<file path="config.mk">
export PLATFORM = ihp-sg13g2
export DESIGN_NAME = router_fifo
export DESIGN_NICKNAME = d
export VERILOG_FILES = /design/src/rtl/router_fifo.sv
export SDC_FILE = /design/constraint.sdc
export NUM_CORES = 1
export LEC_CHECK = 0
export BUFFER_PORTS_ARGS = -buffer_cell sg13g2_buf_2
export CELL_PAD_IN_SITES_DETAIL_PLACEMENT = 1
export CELL_PAD_IN_SITES_GLOBAL_PLACEMENT = 2
export CORE_MARGIN = 22
export CORE_UTILIZATION = 40
export CTS_CLUSTER_SIZE = 8
export DETAILED_ROUTE_END_ITERATION = 10
export PLACE_DENSITY = 0.82
export SETUP_SLACK_MARGIN = 0.2
export SYNTH_ARGS = -nofsm -noshare
export SYNTH_HDL_FRONTEND = slang
export SYNTH_SLANG_ARGS = --single-unit
export TNS_END_PERCENT = 30
</file>
<file path="constraint.sdc">
create_clock -name clock -period 2.6 [get_ports clock]
set_input_delay 0.78 -clock clock [delete_from_list [all_inputs] [get_ports clock]]
set_output_delay 0.78 -clock clock [all_outputs]
set_load 0.01 [all_outputs]
</file>
<file path="src/rtl/router_fifo.sv">
// Per-destination output buffer of the 1x3 router: a DEPTH-entry byte FIFO whose entries carry
// a header tag, plus a read-side packet byte counter that tracks packet boundaries.
module router_fifo #(
   parameter int WIDTH  = 8,
   parameter int DEPTH  = 16,
   parameter int ADDR_W = 4
) (
   input  logic             clock,
   input  logic             reset,
   input  logic             soft_reset,
   input  logic             write_enb,
   input  logic             read_enb,
   input  logic             lfd_state,
   input  logic [WIDTH-1:0] data_in,
   output logic [WIDTH-1:0] data_out,
   output logic             full,
   output logic             empty,
   output logic             pkt_active
);

   logic [WIDTH:0]   mem [DEPTH];
   logic [ADDR_W:0]  wr_ptr_q, wr_ptr_d;
   logic [ADDR_W:0]  rd_ptr_q, rd_ptr_d;
   logic [6:0]       rd_cnt_q, rd_cnt_d;
   logic [WIDTH-1:0] data_out_q, data_out_d;
   logic [WIDTH:0]   rd_entry;
   logic             flush;
   logic             wr_acc;
   logic             rd_acc;

   // Extra pointer MSB distinguishes a wrapped (full) state from an empty one.
   assign empty = (wr_ptr_q == rd_ptr_q);
   assign full  = (wr_ptr_q[ADDR_W] != rd_ptr_q[ADDR_W]) &&
                  (wr_ptr_q[ADDR_W-1:0] == rd_ptr_q[ADDR_W-1:0]);

   assign flush    = reset || soft_reset;
   assign wr_acc   = write_enb && !full && !flush;
   assign rd_acc   = read_enb && !empty && !flush;
   assign rd_entry = mem[rd_ptr_q[ADDR_W-1:0]];

   always_comb begin
      wr_ptr_d   = wr_ptr_q;
      rd_ptr_d   = rd_ptr_q;
      rd_cnt_d   = rd_cnt_q;
      data_out_d = data_out_q;
      if (wr_acc) begin
         wr_ptr_d = wr_ptr_q + 1'b1;
      end
      if (rd_acc) begin
         rd_ptr_d   = rd_ptr_q + 1'b1;
         data_out_d = rd_entry[WIDTH-1:0];
         // A header reloads the count with payload length plus the trailing parity byte.
         if (rd_entry[WIDTH]) begin
            rd_cnt_d = 7'(rd_entry[WIDTH-1:2]) + 7'd1;
         end else if (rd_cnt_q != 7'd0) begin
            rd_cnt_d = rd_cnt_q - 7'd1;
         end
      end
      if (flush) begin
         wr_ptr_d   = '0;
         rd_ptr_d   = '0;
         rd_cnt_d   = '0;
         data_out_d = '0;
      end
   end

   always_ff @(posedge clock) begin
      wr_ptr_q   <= wr_ptr_d;
      rd_ptr_q   <= rd_ptr_d;
      rd_cnt_q   <= rd_cnt_d;
      data_out_q <= data_out_d;
   end

   // Storage is deliberately left unreset; the pointers define what is valid.
   always_ff @(posedge clock) begin
      if (wr_acc) begin
         mem[wr_ptr_q[ADDR_W-1:0]] <= {lfd_state, data_in};
      end
   end

   assign data_out   = data_out_q;
   assign pkt_active = (rd_cnt_q != 7'd0);

endmodule

</file>
<file path="ihp-sg13g2_excerpts/config.mk">
# Excerpt of ihp-sg13g2/config.mk
# A value set with ?= is a default, which the design's own settings replace.
export DONT_USE_CELLS += \
sg13g2_lgcp_1 \
sg13g2_sighold \
sg13g2_slgcp_1 \
sg13g2_dfrbp_2
export IO_PLACER_V ?= Metal2
export IO_PLACER_H ?= Metal3
export CORE_MARGIN ?= 17.5
export PLACE_DENSITY ?= 0.65
export MIN_ROUTING_LAYER    ?= Metal2
export MAX_ROUTING_LAYER    ?= Metal5
</file>
<file path="ihp-sg13g2_excerpts/tech.lef">
# Excerpt of ihp-sg13g2/lef/sg13g2_tech.lef
LAYER Metal1
  TYPE ROUTING ;
  DIRECTION HORIZONTAL ;
  PITCH 0.42 ;
  WIDTH 0.16 ;
END Metal1
LAYER Metal2
  TYPE ROUTING ;
  DIRECTION VERTICAL ;
  PITCH 0.48 ;
  WIDTH 0.20 ;
END Metal2
LAYER Metal3
  TYPE ROUTING ;
  DIRECTION HORIZONTAL ;
  PITCH 0.42 ;
  WIDTH 0.20 ;
END Metal3
LAYER Metal4
  TYPE ROUTING ;
  DIRECTION VERTICAL ;
  PITCH 0.48 ;
  WIDTH 0.20 ;
END Metal4
LAYER Metal5
  TYPE ROUTING ;
  DIRECTION HORIZONTAL ;
  PITCH 0.42 ;
  WIDTH 0.20 ;
END Metal5
# Excerpt of ihp-sg13g2/lef/sg13g2_stdcell.lef
SITE CoreSite
  CLASS CORE ;
  SIZE 0.48 BY 3.78 ;
END CoreSite
</file>
<file path="ihp-sg13g2_excerpts/setRC.tcl">
# Excerpt of ihp-sg13g2/setRC.tcl
# Resistance in kohm and capacitance in pF, per um of wire. Final timing uses extracted values instead.
set_layer_rc -layer Metal2 -resistance 2.53519E-03 -capacitance 1.69121E-04
set_layer_rc -layer Metal3 -resistance 1.54329E-03 -capacitance 1.82832E-04
set_layer_rc -layer Metal4 -resistance 6.31424E-04 -capacitance 1.66454E-04
set_layer_rc -layer Metal5 -resistance 6.84051E-04 -capacitance 8.57431E-05
set_wire_rc -signal -resistance 2.07259E-03 -capacitance 1.73072E-04
set_wire_rc -clock -resistance 2.48603E-03 -capacitance 1.44812E-04
</file>
<file path="ihp-sg13g2_excerpts/cells.lib">
/* An excerpt, not the whole library; the values are those that the flow read. It holds, for a
   selection of cell families, the type with the most instances after synthesis (run 1). Some cells
   of the worst setup path after synthesis (run 1) are included. Delay tables are given for some
   arcs of that path. The other tables are samples, cut to their first index points. Other cells,
   attributes and tables are omitted. */
/* ihp-sg13g2/lib/sg13g2_stdcell_typ_1p20V_25C.lib */
library (sg13g2_stdcell_typ_1p20V_25C) {
  delay_model : table_lookup;
  capacitive_load_unit (1,pf);
  leakage_power_unit : "1pW";
  time_unit : "1ns";
  voltage_unit : "1V";
  nom_temperature : 25;
  nom_voltage : 1.2;
  operating_conditions (sg13g2_stdcell_typ_1p20V_25C) {
    process : 1;
    temperature : 25;
    voltage : 1.2;
  }
  lu_table_template (TIMING_DELAY_7x7ds1) {
    variable_1 : input_net_transition;
    variable_2 : total_output_net_capacitance;
  }
  power_lut_template (passive_POWER_7x1ds1) {
    variable_1 : input_transition_time;
  }
  cell (sg13g2_buf_1) {
    area : 7.2576;
    cell_leakage_power : 110.317;
    pin (X) {
      direction : "output";
      function : "A";
    }
    pin (A) {
      direction : "input";
      capacitance : 0.00226339;
    }
  }
  cell (sg13g2_dfrbpq_1) {
    area : 48.9888;
    cell_leakage_power : 510.516;
    pin (Q) {
      direction : "output";
      function : "IQ";
    }
    pin (CLK) {
      direction : "input";
      capacitance : 0.00276968;
      internal_power () {
        rise_power (passive_POWER_7x1ds1) {
          index_1 ("0.0186, 0.0966");
          values ( \
            "0.0110468, 0.0106605" \
          );
        }
      }
    }
    pin (D) {
      direction : "input";
      capacitance : 0.00141962;
    }
    pin (RESET_B) {
      direction : "input";
      capacitance : 0.00508666;
    }
    ff (IQ,IQN) {
      clear : "RESET_B'";
      clocked_on : "CLK";
      next_state : "D";
    }
  }
  cell (sg13g2_mux2_1) {
    area : 18.144;
    cell_leakage_power : 246.339;
    pin (X) {
      direction : "output";
      function : "(!S*A0)+(S*A1)";
    }
    pin (A0) {
      direction : "input";
      capacitance : 0.00278055;
    }
    pin (A1) {
      direction : "input";
      capacitance : 0.00288461;
    }
    pin (S) {
      direction : "input";
      capacitance : 0.00505031;
    }
  }
  cell (sg13g2_nand2_1) {
    area : 7.2576;
    cell_leakage_power : 81.2456;
    pin (Y) {
      direction : "output";
      function : "!(A*B)";
      timing () {
        related_pin : "B";
        timing_sense : negative_unate;
        timing_type : combinational;
        cell_fall (TIMING_DELAY_7x7ds1) {
          index_1 ("0.0186, 0.0966, 0.174, 0.3294, 0.6408, 1.263, 2.5074");
          index_2 ("0.001, 0.0234, 0.039, 0.0648, 0.108, 0.18, 0.3");
          values ( \
            "0.0350609, 0.128175, 0.191859, 0.297118, 0.473446, 0.766725, 1.25585", \
            "0.0596944, 0.16506, 0.229528, 0.335047, 0.5114, 0.805367, 1.2942", \
            "0.0739712, 0.196359, 0.264002, 0.370969, 0.547623, 0.84148, 1.33094", \
            "0.0923331, 0.247586, 0.323694, 0.43819, 0.618674, 0.913244, 1.40263", \
            "0.116725, 0.327295, 0.421046, 0.55329, 0.750662, 1.05624, 1.54838", \
            "0.151386, 0.445147, 0.56843, 0.735453, 0.970356, 1.31214, 1.83084", \
            "0.202186, 0.606791, 0.781096, 1.00635, 1.30755, 1.72415, 2.31785" \
          );
        }
      }
    }
    pin (A) {
      direction : "input";
      capacitance : 0.00288593;
    }
    pin (B) {
      direction : "input";
      capacitance : 0.00297812;
    }
  }
  cell (sg13g2_nor2_1) {
    area : 7.2576;
    cell_leakage_power : 82.9235;
    pin (Y) {
      direction : "output";
      function : "!(A+B)";
    }
    pin (A) {
      direction : "input";
      capacitance : 0.00304068;
    }
    pin (B) {
      direction : "input";
      capacitance : 0.00291906;
    }
  }
  cell (sg13g2_nor3_2) {
    area : 16.3296;
    pin (Y) {
      direction : "output";
      function : "!(A+B+C)";
      timing () {
        related_pin : "C";
        timing_sense : negative_unate;
        timing_type : combinational;
        cell_rise (TIMING_DELAY_7x7ds1) {
          index_1 ("0.0186, 0.0966, 0.174, 0.3294, 0.6408, 1.263, 2.5074");
          index_2 ("0.001, 0.0468, 0.078, 0.1296, 0.216, 0.36, 0.6");
          values ( \
            "0.0462979, 0.253526, 0.390759, 0.617562, 0.997037, 1.62928, 2.68308", \
            "0.0695274, 0.282839, 0.420789, 0.648393, 1.02916, 1.66096, 2.71514", \
            "0.0837911, 0.313448, 0.451341, 0.678827, 1.05892, 1.69223, 2.74592", \
            "0.103388, 0.372808, 0.514885, 0.74282, 1.1224, 1.75539, 2.80949", \
            "0.131708, 0.469908, 0.631673, 0.872589, 1.25616, 1.88833, 2.94145", \
            "0.171893, 0.606864, 0.806901, 1.08925, 1.50625, 2.1514, 3.20189", \
            "0.229713, 0.794729, 1.05377, 1.40776, 1.91268, 2.63493, 3.73142" \
          );
        }
      }
    }
    pin (A) {
      direction : "input";
      capacitance : 0.00575969;
    }
    pin (B) {
      direction : "input";
      capacitance : 0.0057518;
    }
    pin (C) {
      direction : "input";
      capacitance : 0.00557185;
    }
  }
}
</file>
## After elaboration in Yosys (flattened, before gate mapping)

Memory sizes are Yosys's and may differ from the RTL's. A register that Yosys moved wholly into a read port is not among the register bits.
Cells that the tools add are included.

| word-level totals | value |
|---|---|
| flip-flop bits (word level) | 25 |
| bits in latches | 0 |
| bits in writable memories | 144 |
| memory bits (read-only) | 0 |
| input bits | 14 |
| output and inout bits | 11 |
| logic and storage cells | 30 |
| memories | 1 |

| operators by class | value |
|---|---|
| add/subtract/negate cells | 4 |
| multipliers | 0 |
| div/mod/pow operators | 0 |
| $lt $le $gt $ge | 0 |
| eq/ne operators | 3 |
| shift-type cells | 0 |
| muxes and demuxes | 6 |
| bitwise logic cells | 0 |
| reductions and logical operators | 12 |

Memory list:

| name | words | bits a word | read ports | clocked after memory_dff | wr ports | RTL line | text |
|---|---|---|---|---|---|---|---|
| mem | 16 | 9 | 1 | 1 | 1 | 21 | `logic [WIDTH:0] mem [DEPTH];` |

Operators by type and width:

| kind | number |
|---|---|
| 7-bit 2-to-1 mux | 2 |
| 5-bit by 1-bit adder with 5-bit output (second input constant) | 2 |
| 4-bit 2-to-1 mux | 2 |
| 6-bit by 1-bit adder with 7-bit output (second input constant) | 1 |
| 7-bit nonzero test | 1 |
| 7-bit by 1-bit subtractor with 7-bit output (second input constant) | 1 |
| 5-bit equality test | 1 |
| 1-bit logical AND | 5 |
| 4-bit equality test | 1 |
| 1-bit zero test | 3 |
| 1-bit 2-to-1 mux | 2 |
| 2-bit AND reduction | 1 |
| 2-bit nonzero test | 1 |
| 1-bit logical OR | 1 |
| 1-bit inequality test | 1 |

## Depth between registers and ports, before layout

Gate-level depths: netlist (run 1).

| depth | value |
|---|---|
| depth in word-level cells | 7 |
| gate-level depth with buffers | 9 |
| mapped depth without buffers | 6 |

## Worst setup path after synthesis (run 1)

Ideal clock, no wire load.

| path | value |
|---|---|
| kind | input port to flip-flop |
| from | in reset |
| to | mem mem[4][0] in the netlist's numbering |
| library setup time | 0.122 ns |
| arrival | 1.604 ns |
| data required time | 2.478 ns |
| setup slack | 0.873 ns |
| cell stages on the path | 7 |
| buffers on the path | 1 |
| cell sequence | nor2_1 -> nand2_1 -> a21o_2 -> nor3_2 -> and2_1 -> buf_4 -> mux2_1 |

| on the way | value |
|---|---|
| longest elaborated chain between the ends | 5 |

Ends and longest elaborated chain:

| item | RTL line | text |
|---|---|---|
| start, declared | 9 | `input logic reset,` |
| 1-bit logical OR | 36 | `assign flush = reset \|\| soft_reset;` |
| 1-bit zero test | 37 | `assign wr_acc = write_enb && !full && !flush;` |
| 1-bit logical AND | 37 |  |
| 1-bit 2-to-1 mux | 76 | `if (wr_acc) begin` |
| 1-bit 2-to-1 mux (not written as such) | 77 | `mem[wr_ptr_q[ADDR_W-1:0]] <= {lfd_state, data_in};` |
| end, declared | 21 |  |

Every way passes these cells.

## Final worst setup path (run 1)

| path | value |
|---|---|
| from | reg rd_cnt_q[0] |
| to | out pkt_active |

| on the way | value |
|---|---|
| longest elaborated chain between the ends | 1 |

Ends and longest elaborated chain:

| item | RTL line | text |
|---|---|---|
| start, declared | 24 | `logic [6:0] rd_cnt_q, rd_cnt_d;` |
| start signal, assigned | 70 | `rd_cnt_q <= rd_cnt_d;` |
| 7-bit nonzero test | 82 | `assign pkt_active = (rd_cnt_q != 7'd0);` |
| end, declared | 18 | `output logic pkt_active` |

Every way passes these cells.

## Use of the excerpt's cells after synthesis (run 1)

Cells by type:

| cell type | number | area (um^2) |
|---|---|---|
| dfrbpq_1 | 173 | 8,475.1 |
| mux2_1 | 145 | 2,630.9 |
| nand2_1 | 36 | 261.3 |
| buf_1 | 26 | 188.7 |
| nor2_1 | 19 | 137.9 |
| nor3_2 | 4 | 65.3 |
| other types (31) | 186 | 3,270.8 |
| all cells | 589 | 15,029.9 |

## Slew, load and delay along the worst setup path after synthesis (run 1)

Ideal clock, no wire load.

| launch | value |
|---|---|
| kind | input port to flip-flop |
| arrival at the input port | 0.7800 ns |

Arcs:

| cell type | timing arc | edge in and out | input slew (ns) | fanout | output load (pF) | arc delay (ns) |
|---|---|---|---|---|---|---|
| nor2_1 | A to Y | fall to rise | 0.0000 | 3 | 0.0088 | 0.0810 |
| nand2_1 | B to Y | rise to fall | 0.0879 | 2 | 0.0082 | 0.0904 |
| a21o_2 | B1 to X | fall to fall | 0.0644 | 4 | 0.0194 | 0.1668 |
| nor3_2 | C to Y | fall to rise | 0.0551 | 4 | 0.0102 | 0.0995 |
| and2_1 | B to X | rise to rise | 0.1043 | 1 | 0.0039 | 0.1128 |
| buf_4 | A to X | rise to rise | 0.0330 | 9 | 0.0459 | 0.1153 |
| mux2_1 | S to X | rise to fall | 0.0621 | 1 | 0.0014 | 0.1585 |

| end of the path | value |
|---|---|
| arrival | 1.6043 ns |
| data required time | 2.4778 ns |
| setup slack | 0.8734 ns |

==> run metrics, run 1 <==
post-layout net count=853; Area Growth Syn to Fin=18.5%; total power=roughly 6.6 mW; CP max-delay cell=nand3b_1; CTS H-tree lvls=5; RD Place Congestion=0.492; vias in the first global route=approximately 5700; Final ANT Viol Nets=0; Clock Latency Late Sink=~0.37 ns; Global Route Usage Sum=6.53%; Worst Hold Class=flip-flop to flip-flop; Slew Viols, Final=0; Reg2Reg Depth=7; die width=approximately 240 um; Relative slew margins=84.7%; CP required=about 1.8 ns; Placed Cells incl. Taps=~800; antenna violations before repair=0; grt total ovfl=0; first-pass GRT wire length=42300 um; Syn Inst Count=589; worst hold start=data_out[2]; Max VDD drop=around 4.9 mV; power per cell area=around 370 mW/mm2; CTS sink cnt=173; wire per inst=roughly 32 um; Min Clock Period, post-route=2.06 ns; crit path max fanout=7; Worst path max stage delay=approximately 0.28 ns; Initial Utilization=approximately two fifths; share of cells above drive strength 1=between 10 and 15%; Worst Max-Slew Pin Slew=approximately 0.38 ns; Final HPWL DP=~21000 um; terminus of the critical flop-to-flop path=rd_cnt_q[5]; Setup CP Type=flip-flop to output port; total negative slack=0 ns; Post-Route WL=around 28000 um; failing checks=fanout limit; WHS Path Cells=2; Post-route DRC=0; non-filler cells, final=850; outcome=finished, violations left; Critical Path, Cell by Cell=nor4_2 -> nand3b_1 -> buf_2; max-fanout violation count=1; DR vias=between 5000 and 6000; antenna cells=0; drt first-iter violations=186; crit path launch type=flip-flop; WP data arrival=~1.3 ns; Syn Area/Cell=around 26 um2; Setup Buffers After CTS=0; final hold violation count=0; clk slew on worst S/H paths=0.03 ns; die height=238 um; Root Driver=buf_8; Worst Skew=0.00637 ns; I/O Buffers=24; Hold Path Sink=data_out[2]; finished layout cell area=about 0.018 mm2; flops & latches, synth=about 170; Core ar.=approximately 0.037 mm2; sequential area share after synthesis=56.4%; CTS tree=done; most frequent cells in the layout=dfrbpq_1, tiehi, mux2_1, buf_1, mux4_1; max_cap viols=0; pin count of the biggest net entering global routing=17; # setup viols final=0; Tapcell Cnt=0; Synth cell types=37; num rows=51; RSZ-0062 raised after global routing=false; R2R Setup Slk=slightly below 0.7 ns; Area after DPL=around 0.016 mm2; Worst setup EP type=output port; Ports=25; vias per cell=5.95; CTS buffer count=49; Hold Buf Count CTS=0; Ys Warns=1; fmax=486 MHz; # resized after CTS=0; clock buffer depth=3; total leakage power=1260 nW; DRT Pass-1 Iters=4; total die area=about 0.057 mm2; Final Cycle Share=79.1%; Post-Syn Area=0.0150 mm2
## kinds of logic after synthesis
family	after synthesis	share of synthesized area [%]
simple gates	98	5.82
mux	184	27.4
buf+inv	63	5.07
xor+xnor	18	1.74
flops	173	56.4
other cells	1	0.0483
compound gates	52	3.55
## cell type report
cell class,instances,area [um2]
flip-flops and latches,173,8480
repair buffers,85,686
tie cells,173,1260
multi-input cells,352,5790
fillers,2288,19500
clock buffers,49,1500
clock inverters,13,70.8
inverters,5,27.2
## stage by stage
stage          setup WS (ns)  util, %  hold slack (ns)
2_1_floorplan          0.873        -            0.277
3_3_place_gp           0.426     43.5            0.287
3_5_place_dp           0.361     43.5            0.294
4_1_cts                0.521     47.7            0.302
5_1_grt                0.403     47.7            0.313
6_report               0.544     47.7            0.296
## flip-flops by register name, summed over array words and instances (netlist names), named ones only
name      cells
data_out      8
rd_ptr_q      5
mem         144
rd_cnt_q      7
wr_ptr_q      5
## critical path: cells and delay by family, from the launching register on
kind,cells,cell delay (ns)
and+or+nand+nor,2,0.51
buffers and inverters,1,0.15
DFF,1,0.24
## layer usage
metal	track usage (%)	vias to the layer above	routed length, um
Metal5	0	-	0
Metal4	0.0612	0	241
Metal3	10.3	36	12000
Metal2	16.5	2377	15300
Metal1	-	2642	-
## Yosys cell counts (all sizes together)
master  instances  area share, %
a21o            4           0.35
a21oi          17            1.1
a221oi          1          0.097
a22oi          16            1.2
and2            9           0.54
and3            1          0.085
and4            2           0.19
buf            58            4.9
dfrbpq        173             56
inv             5           0.18
mux2          145             18
mux4           39            9.9
nand2          36            1.7
nand2b          5           0.30
nand3           6           0.36
nand3b          1          0.085
nand4           6           0.43
nor2           20           0.99
nor2b           3           0.21
nor3            5           0.49
nor4            1           0.14
o21ai          14           0.85
or2             1          0.060
or3             1          0.085
or4             1          0.097
tiehi           1          0.048
xnor2          12            1.2
xor2            6           0.58
## worst max-delay path by stage
stage	slack, ns	cells after the start	startpoint	endpoint
finish	0.54	3	rd_cnt_q[0]	pkt_active
global route	0.40	4	wr_ptr_q[0]	full
CTS	0.52	3	rd_cnt_q[0]	pkt_active
detailed placement	0.36	8	reset	mem[3][7]
global placement	0.43	8	reset	mem[3][7]
floorplan	0.87	7	reset	mem[4][0]
## where the power goes
part	switching, mW	internal (mW)
sequential	0.0167	3.66
combinational	0.133	0.0890
clock	0.882	1.84
Power figures use the tool's default switching activity.
==> run 2, diff against run 1 <==
Clock period 2.6 ns to 2.05 ns, I/O delays scaled along.
==> run metrics, run 2 (synthesized netlist as in run 1, its figures left out) <==
Global Route Usage Sum=about 6.5%; CTS buffer count=approximately 50; Final Cycle Share=a little under nine tenths; DRT Pass-1 Iters=6; antenna cells=0; Seq pwr share=roughly 56%; Internal=just over 7 mW; RSZ-0062 raised after global routing=true; Relative slew margins=between 80% and 90%; Final ANT Viol Nets=0; total die area=~0.057 mm2; post-layout net count=about 870; Worst Hold Class=flip-flop to flip-flop; pin count of the biggest net entering global routing=17; WHS Path Cells=2; terminus of the critical flop-to-flop path=rd_cnt_q[5]; Hold Path Sink=data_out[0]; max reg flops=between 100 and 150; vias in the first global route=about 5800; R2R Setup Slk=approximately 0.28 ns; drt first-iter violations=237; vias per cell=roughly 5.9; Final HPWL DP=between 20000 and 25000 um; Setup CP Type=flip-flop to flip-flop; clock buffer depth=3; final hold violation count=0; clk slew on worst S/H paths=roughly 0.03 ns; Min Clock Period, post-route=1.77 ns; CTS tree=done; most frequent cells in the layout=tiehi, dfrbpq_1, mux2_1, buf_1, mux4_1; WP data arrival=slightly above 2 ns; share of cells above drive strength 1=11.7%; total power=about 8.4 mW; CP required=approximately 2.3 ns; wire per inst=31.4 um; CTS H-tree lvls=5; failing checks=fanout limit; Post-Route WL=27200 um; Reg2Reg Depth=8; fmax=565 MHz; Top Metal Used=Metal4; Hold Slack=~0.3 ns; DR vias=~5100; CTS sink cnt=about 170; Metal3 wire len=approximately 11000 um; Fillers=approximately 2300; Sw Pwr=around 1.3 mW; Metal4 wire length=approximately 99 um; Metal2 layer wirelength in the final routing=approximately 16000 um; Post-route DRC=0; antenna violations before repair=0; end-of-flow core utilization=roughly half; Worst Skew=slightly above 0.006 ns; num rows=51; Combinational Power Share=3.4%; I/O Buffers=24; Max VDD drop=~3.8 mV; die height=238 um; crit path launch type=flip-flop; Worst Max-Slew Pin Slew=0.326 ns; commonest non-fill, non-tap cell in the layout=tiehi; power per cell area=between 400 and 500 mW/mm2; total negative slack=0 ns; total leakage power=roughly 1200 nW; Clock Latency Late Sink=about 0.37 ns; first-pass GRT wire length=42500 um; RD Place Congestion=about 0.49; max-fanout violation count=1; Core ar.=0.0373 mm2; Clock Power Share=about 41%; Initial Utilization=roughly two fifths; Root Driver=buf_8; grt total ovfl=0; die width=238 um; max_cap viols=0; # setup viols final=0; Slew Viols, Final=0; sw frac=15.4%; outcome=finished, violations left; worst hold start=data_out[0]; Area Growth Syn to Fin=19.6%; crit path max fanout=7; Worst setup EP type=flip-flop; Ports=25; Tapcell Cnt=0; Hold Buf Count CTS=0
## run 2: cell types whose count changed in the layout (fill, tap and decap cells not counted)
cell      change
buf_2         +3
buf_1         +9
dfrbpq_1      -4
buf_8         +3
dfrbpq_2      +4
## run 2: critical path, cell delays in order, from the launching register on
cell      delay [ns]
dfrbpq_1        0.34
buf_2           0.26
mux4_1          0.22
a22oi_1         0.11
a22oi_1         0.23
nand4_1         0.15
buf_2           0.13
xnor2_1         0.09
a21o_1          0.12
## run 2: worst max-delay path by stage
stage,from,end,slack [ns],cells after the start
final,flip-flop,rd_cnt_q[5],0.28,8
after global routing,flip-flop,rd_cnt_q[5],0.15,8
after CTS,wr_ptr_q[0],empty,0.14,4
after detailed placement,reset,mem[4][1],0.1,8
after global placement,reset,mem[3][0],0.17,8
after floorplan,reset,mem[4][0],0.49,7
## run 2: power groups by stage
stage	Combinational (mW)	Clock [mW]	Sequential, mW
floorplan	0.206	0	4.70
global placement	0.272	0	4.70
detailed placement	0.277	0	4.71
CTS	0.279	3.47	4.67
global route	0.319	3.62	4.67
finish	0.283	3.44	4.67
## run 2: layout make-up
| class | count | area [um2] | share of cell area, % |
|---|---|---|---|
| inverters | 5 | 27.2 | 0.151 |
| multi-input cells | 352 | 5790 | 32.2 |
| clock buffers | 49 | 1500 | 8.37 |
| clock inverters | 13 | 70.8 | 0.394 |
| flip-flops and latches | 173 | 8480 | 47.2 |
| tie cells | 173 | 1260 | 6.98 |
| repair buffers | 100 | 849 | 4.72 |
## run 2: metrics by stage
step / setup WS (ns) / instances / area (um2)
finish: 0.280 / 865 / 18000
global route: 0.151 / 865 / 18000
CTS: 0.140 / 863 / 17900
detailed placement: 0.0976 / 800 / 16400
global placement: 0.165 / 800 / 16400
floorplan: 0.488 / 761 / 16300
## run 2: timing repair
item / in CTS / in global routing
gates resized for setup: 0 / 4
setup endpoints to repair: 3 / 6
pin swaps: 1 / 2
setup buffers: 1 / 2
## run 2: per-layer routing
layer   global-route usage (%)  vias up
Metal2                    17.0     2366
Metal3                    9.85       35
Metal1                       -     2673
Metal4                       0        0
Metal5                       0        -
==> run 3, diff against run 2 <==
Settings changed: CELL_PAD_IN_SITES_DETAIL_PLACEMENT 1 to 2, CORE_ASPECT_RATIO from default to 0.7.
==> run metrics, run 3 (synthesized netlist as in run 1, its figures left out) <==
outcome=finished, violations left; failing checks=fanout limit; Worst setup EP type=output port; post-layout net count=882; CTS H-tree lvls=5; num rows=42; CTS tree=done; antenna violations before repair=0; Clock Latency Late Sink=approximately 0.37 ns; drt first-iter violations=195; power per cell area=between 400 and 500 mW/mm2; clock buffer depth=3; Area Growth Syn to Fin=20.6%; CP required=about 1.4 ns; Root Driver=buf_8; clk slew on worst S/H paths=around 0.030 ns; crit path max fanout=6; pin count of the biggest net entering global routing=17; die width=276 um; RSZ-0062 raised after global routing=true; Final ANT Viol Nets=0; first-pass GRT wire length=between 40000 and 50000 um; Relative slew margins=82.1%; total negative slack=0 ns; grt total ovfl=0; total leakage power=1270 nW; Worst Skew=0.00523 ns; Max VDD drop=~22 mV; Min Clock Period, post-route=1.78 ns; fmax=561 MHz; Slew Viols, Final=0; Worst Hold Class=flip-flop to flip-flop; commonest non-fill, non-tap cell in the layout=tiehi; Ports=25; Worst Max-Slew Pin Slew=0.448 ns; Tapcell Cnt=0; # setup viols final=0; share of cells above drive strength 1=about an eighth; Initial Utilization=between 40 and 50%; vias per cell=6.00; total die area=0.0568 mm2; final hold violation count=0; max-fanout violation count=1; WP data arrival=between 1 and 1.5 ns; max_cap viols=0; Final Cycle Share=between 80 and 90%; DRT Pass-1 Iters=4; most frequent cells in the layout=tiehi, dfrbpq_1, mux2_1, buf_1; total power=around 8.5 mW; crit path launch type=flip-flop; Setup CP Type=flip-flop to output port; CTS buffer count=between 40 and 50; antenna cells=0; I/O Buffers=24; Post-Route WL=slightly above 30000 um; CTS sink cnt=173; Post-route DRC=0; RD Place Congestion=0.494; Global Route Usage Sum=between 7 and 8%; die height=206 um; Core ar.=roughly 0.037 mm2; vias in the first global route=approximately 6000; wire per inst=34.6 um; max reg flops=between 100 and 150; Final HPWL DP=between 20000 and 25000 um; DR vias=5271
run 3: worst max-delay path: stages, from the launching register on:
cell and delay (ns):
dfrbpq_1 0.23, nor4_2 0.22, nand3b_1 0.21, buf_2 0.14
run 3: what timing repair did:
action,in CTS,in global routing
hold buffers,0,0
gates resized for setup,0,8
setup buffers,3,14
endpoints found under the setup margin,6,54
pin swaps,2,7
run 3: area by class of cell:
class | instances | area, um2
Clock inverter | 13 | 70.8
Fill cell | 2119 | 18600
Inverter | 5 | 27.2
Tie cell | 173 | 1260
Timing Repair Buffer | 114 | 998
Clock buffer | 49 | 1500
Multi-Input combinational cell | 352 | 5790
Sequential cell | 173 | 8490
run 3: through the flow:
stage / std cells / hold WS (ns) / setup WS (ns) / util [%] / instance area [um2]
after global placement: 800 / 0.290 / 0.108 / 44.7 / 16400
after floorplan: 761 / 0.277 / 0.488 / - / 16300
final: 879 / 0.300 / 0.268 / 49.4 / 18100
after detailed placement: 800 / 0.293 / 0.0117 / 44.7 / 16400
after CTS: 865 / 0.300 / 0.0993 / 49.0 / 18000
after global routing: 879 / 0.323 / 0.165 / 49.4 / 18100
run 3: where the power goes:
part	internal (mW)	switching, mW	total [mW]
clock network	2.33	1.13	3.47
logic	0.119	0.192	0.311
registers	4.65	0.0259	4.67
total	7.10	1.35	8.45
run 3: layer usage:
metal	vias up	wire length, um	global-route usage (%)
Metal2	2510	16600	17.5
Metal5	-	0	0
Metal3	60	13500	11.5
Metal1	2701	-	-
Metal4	0	374	0.0771
run 3: path summary, 6_finish.rpt:
check | cells past startpoint | slack [ns] | to | from
max | 3 | 0.27 | pkt_active | rd_cnt_q[1]
min | 2 | 0.30 | data_out[4] | data_out[4]
max reg2reg | 8 | 0.30 | mem[7][0] | rd_ptr_q[2]
min reg2reg | 2 | 0.30 | data_out[4] | data_out[4]
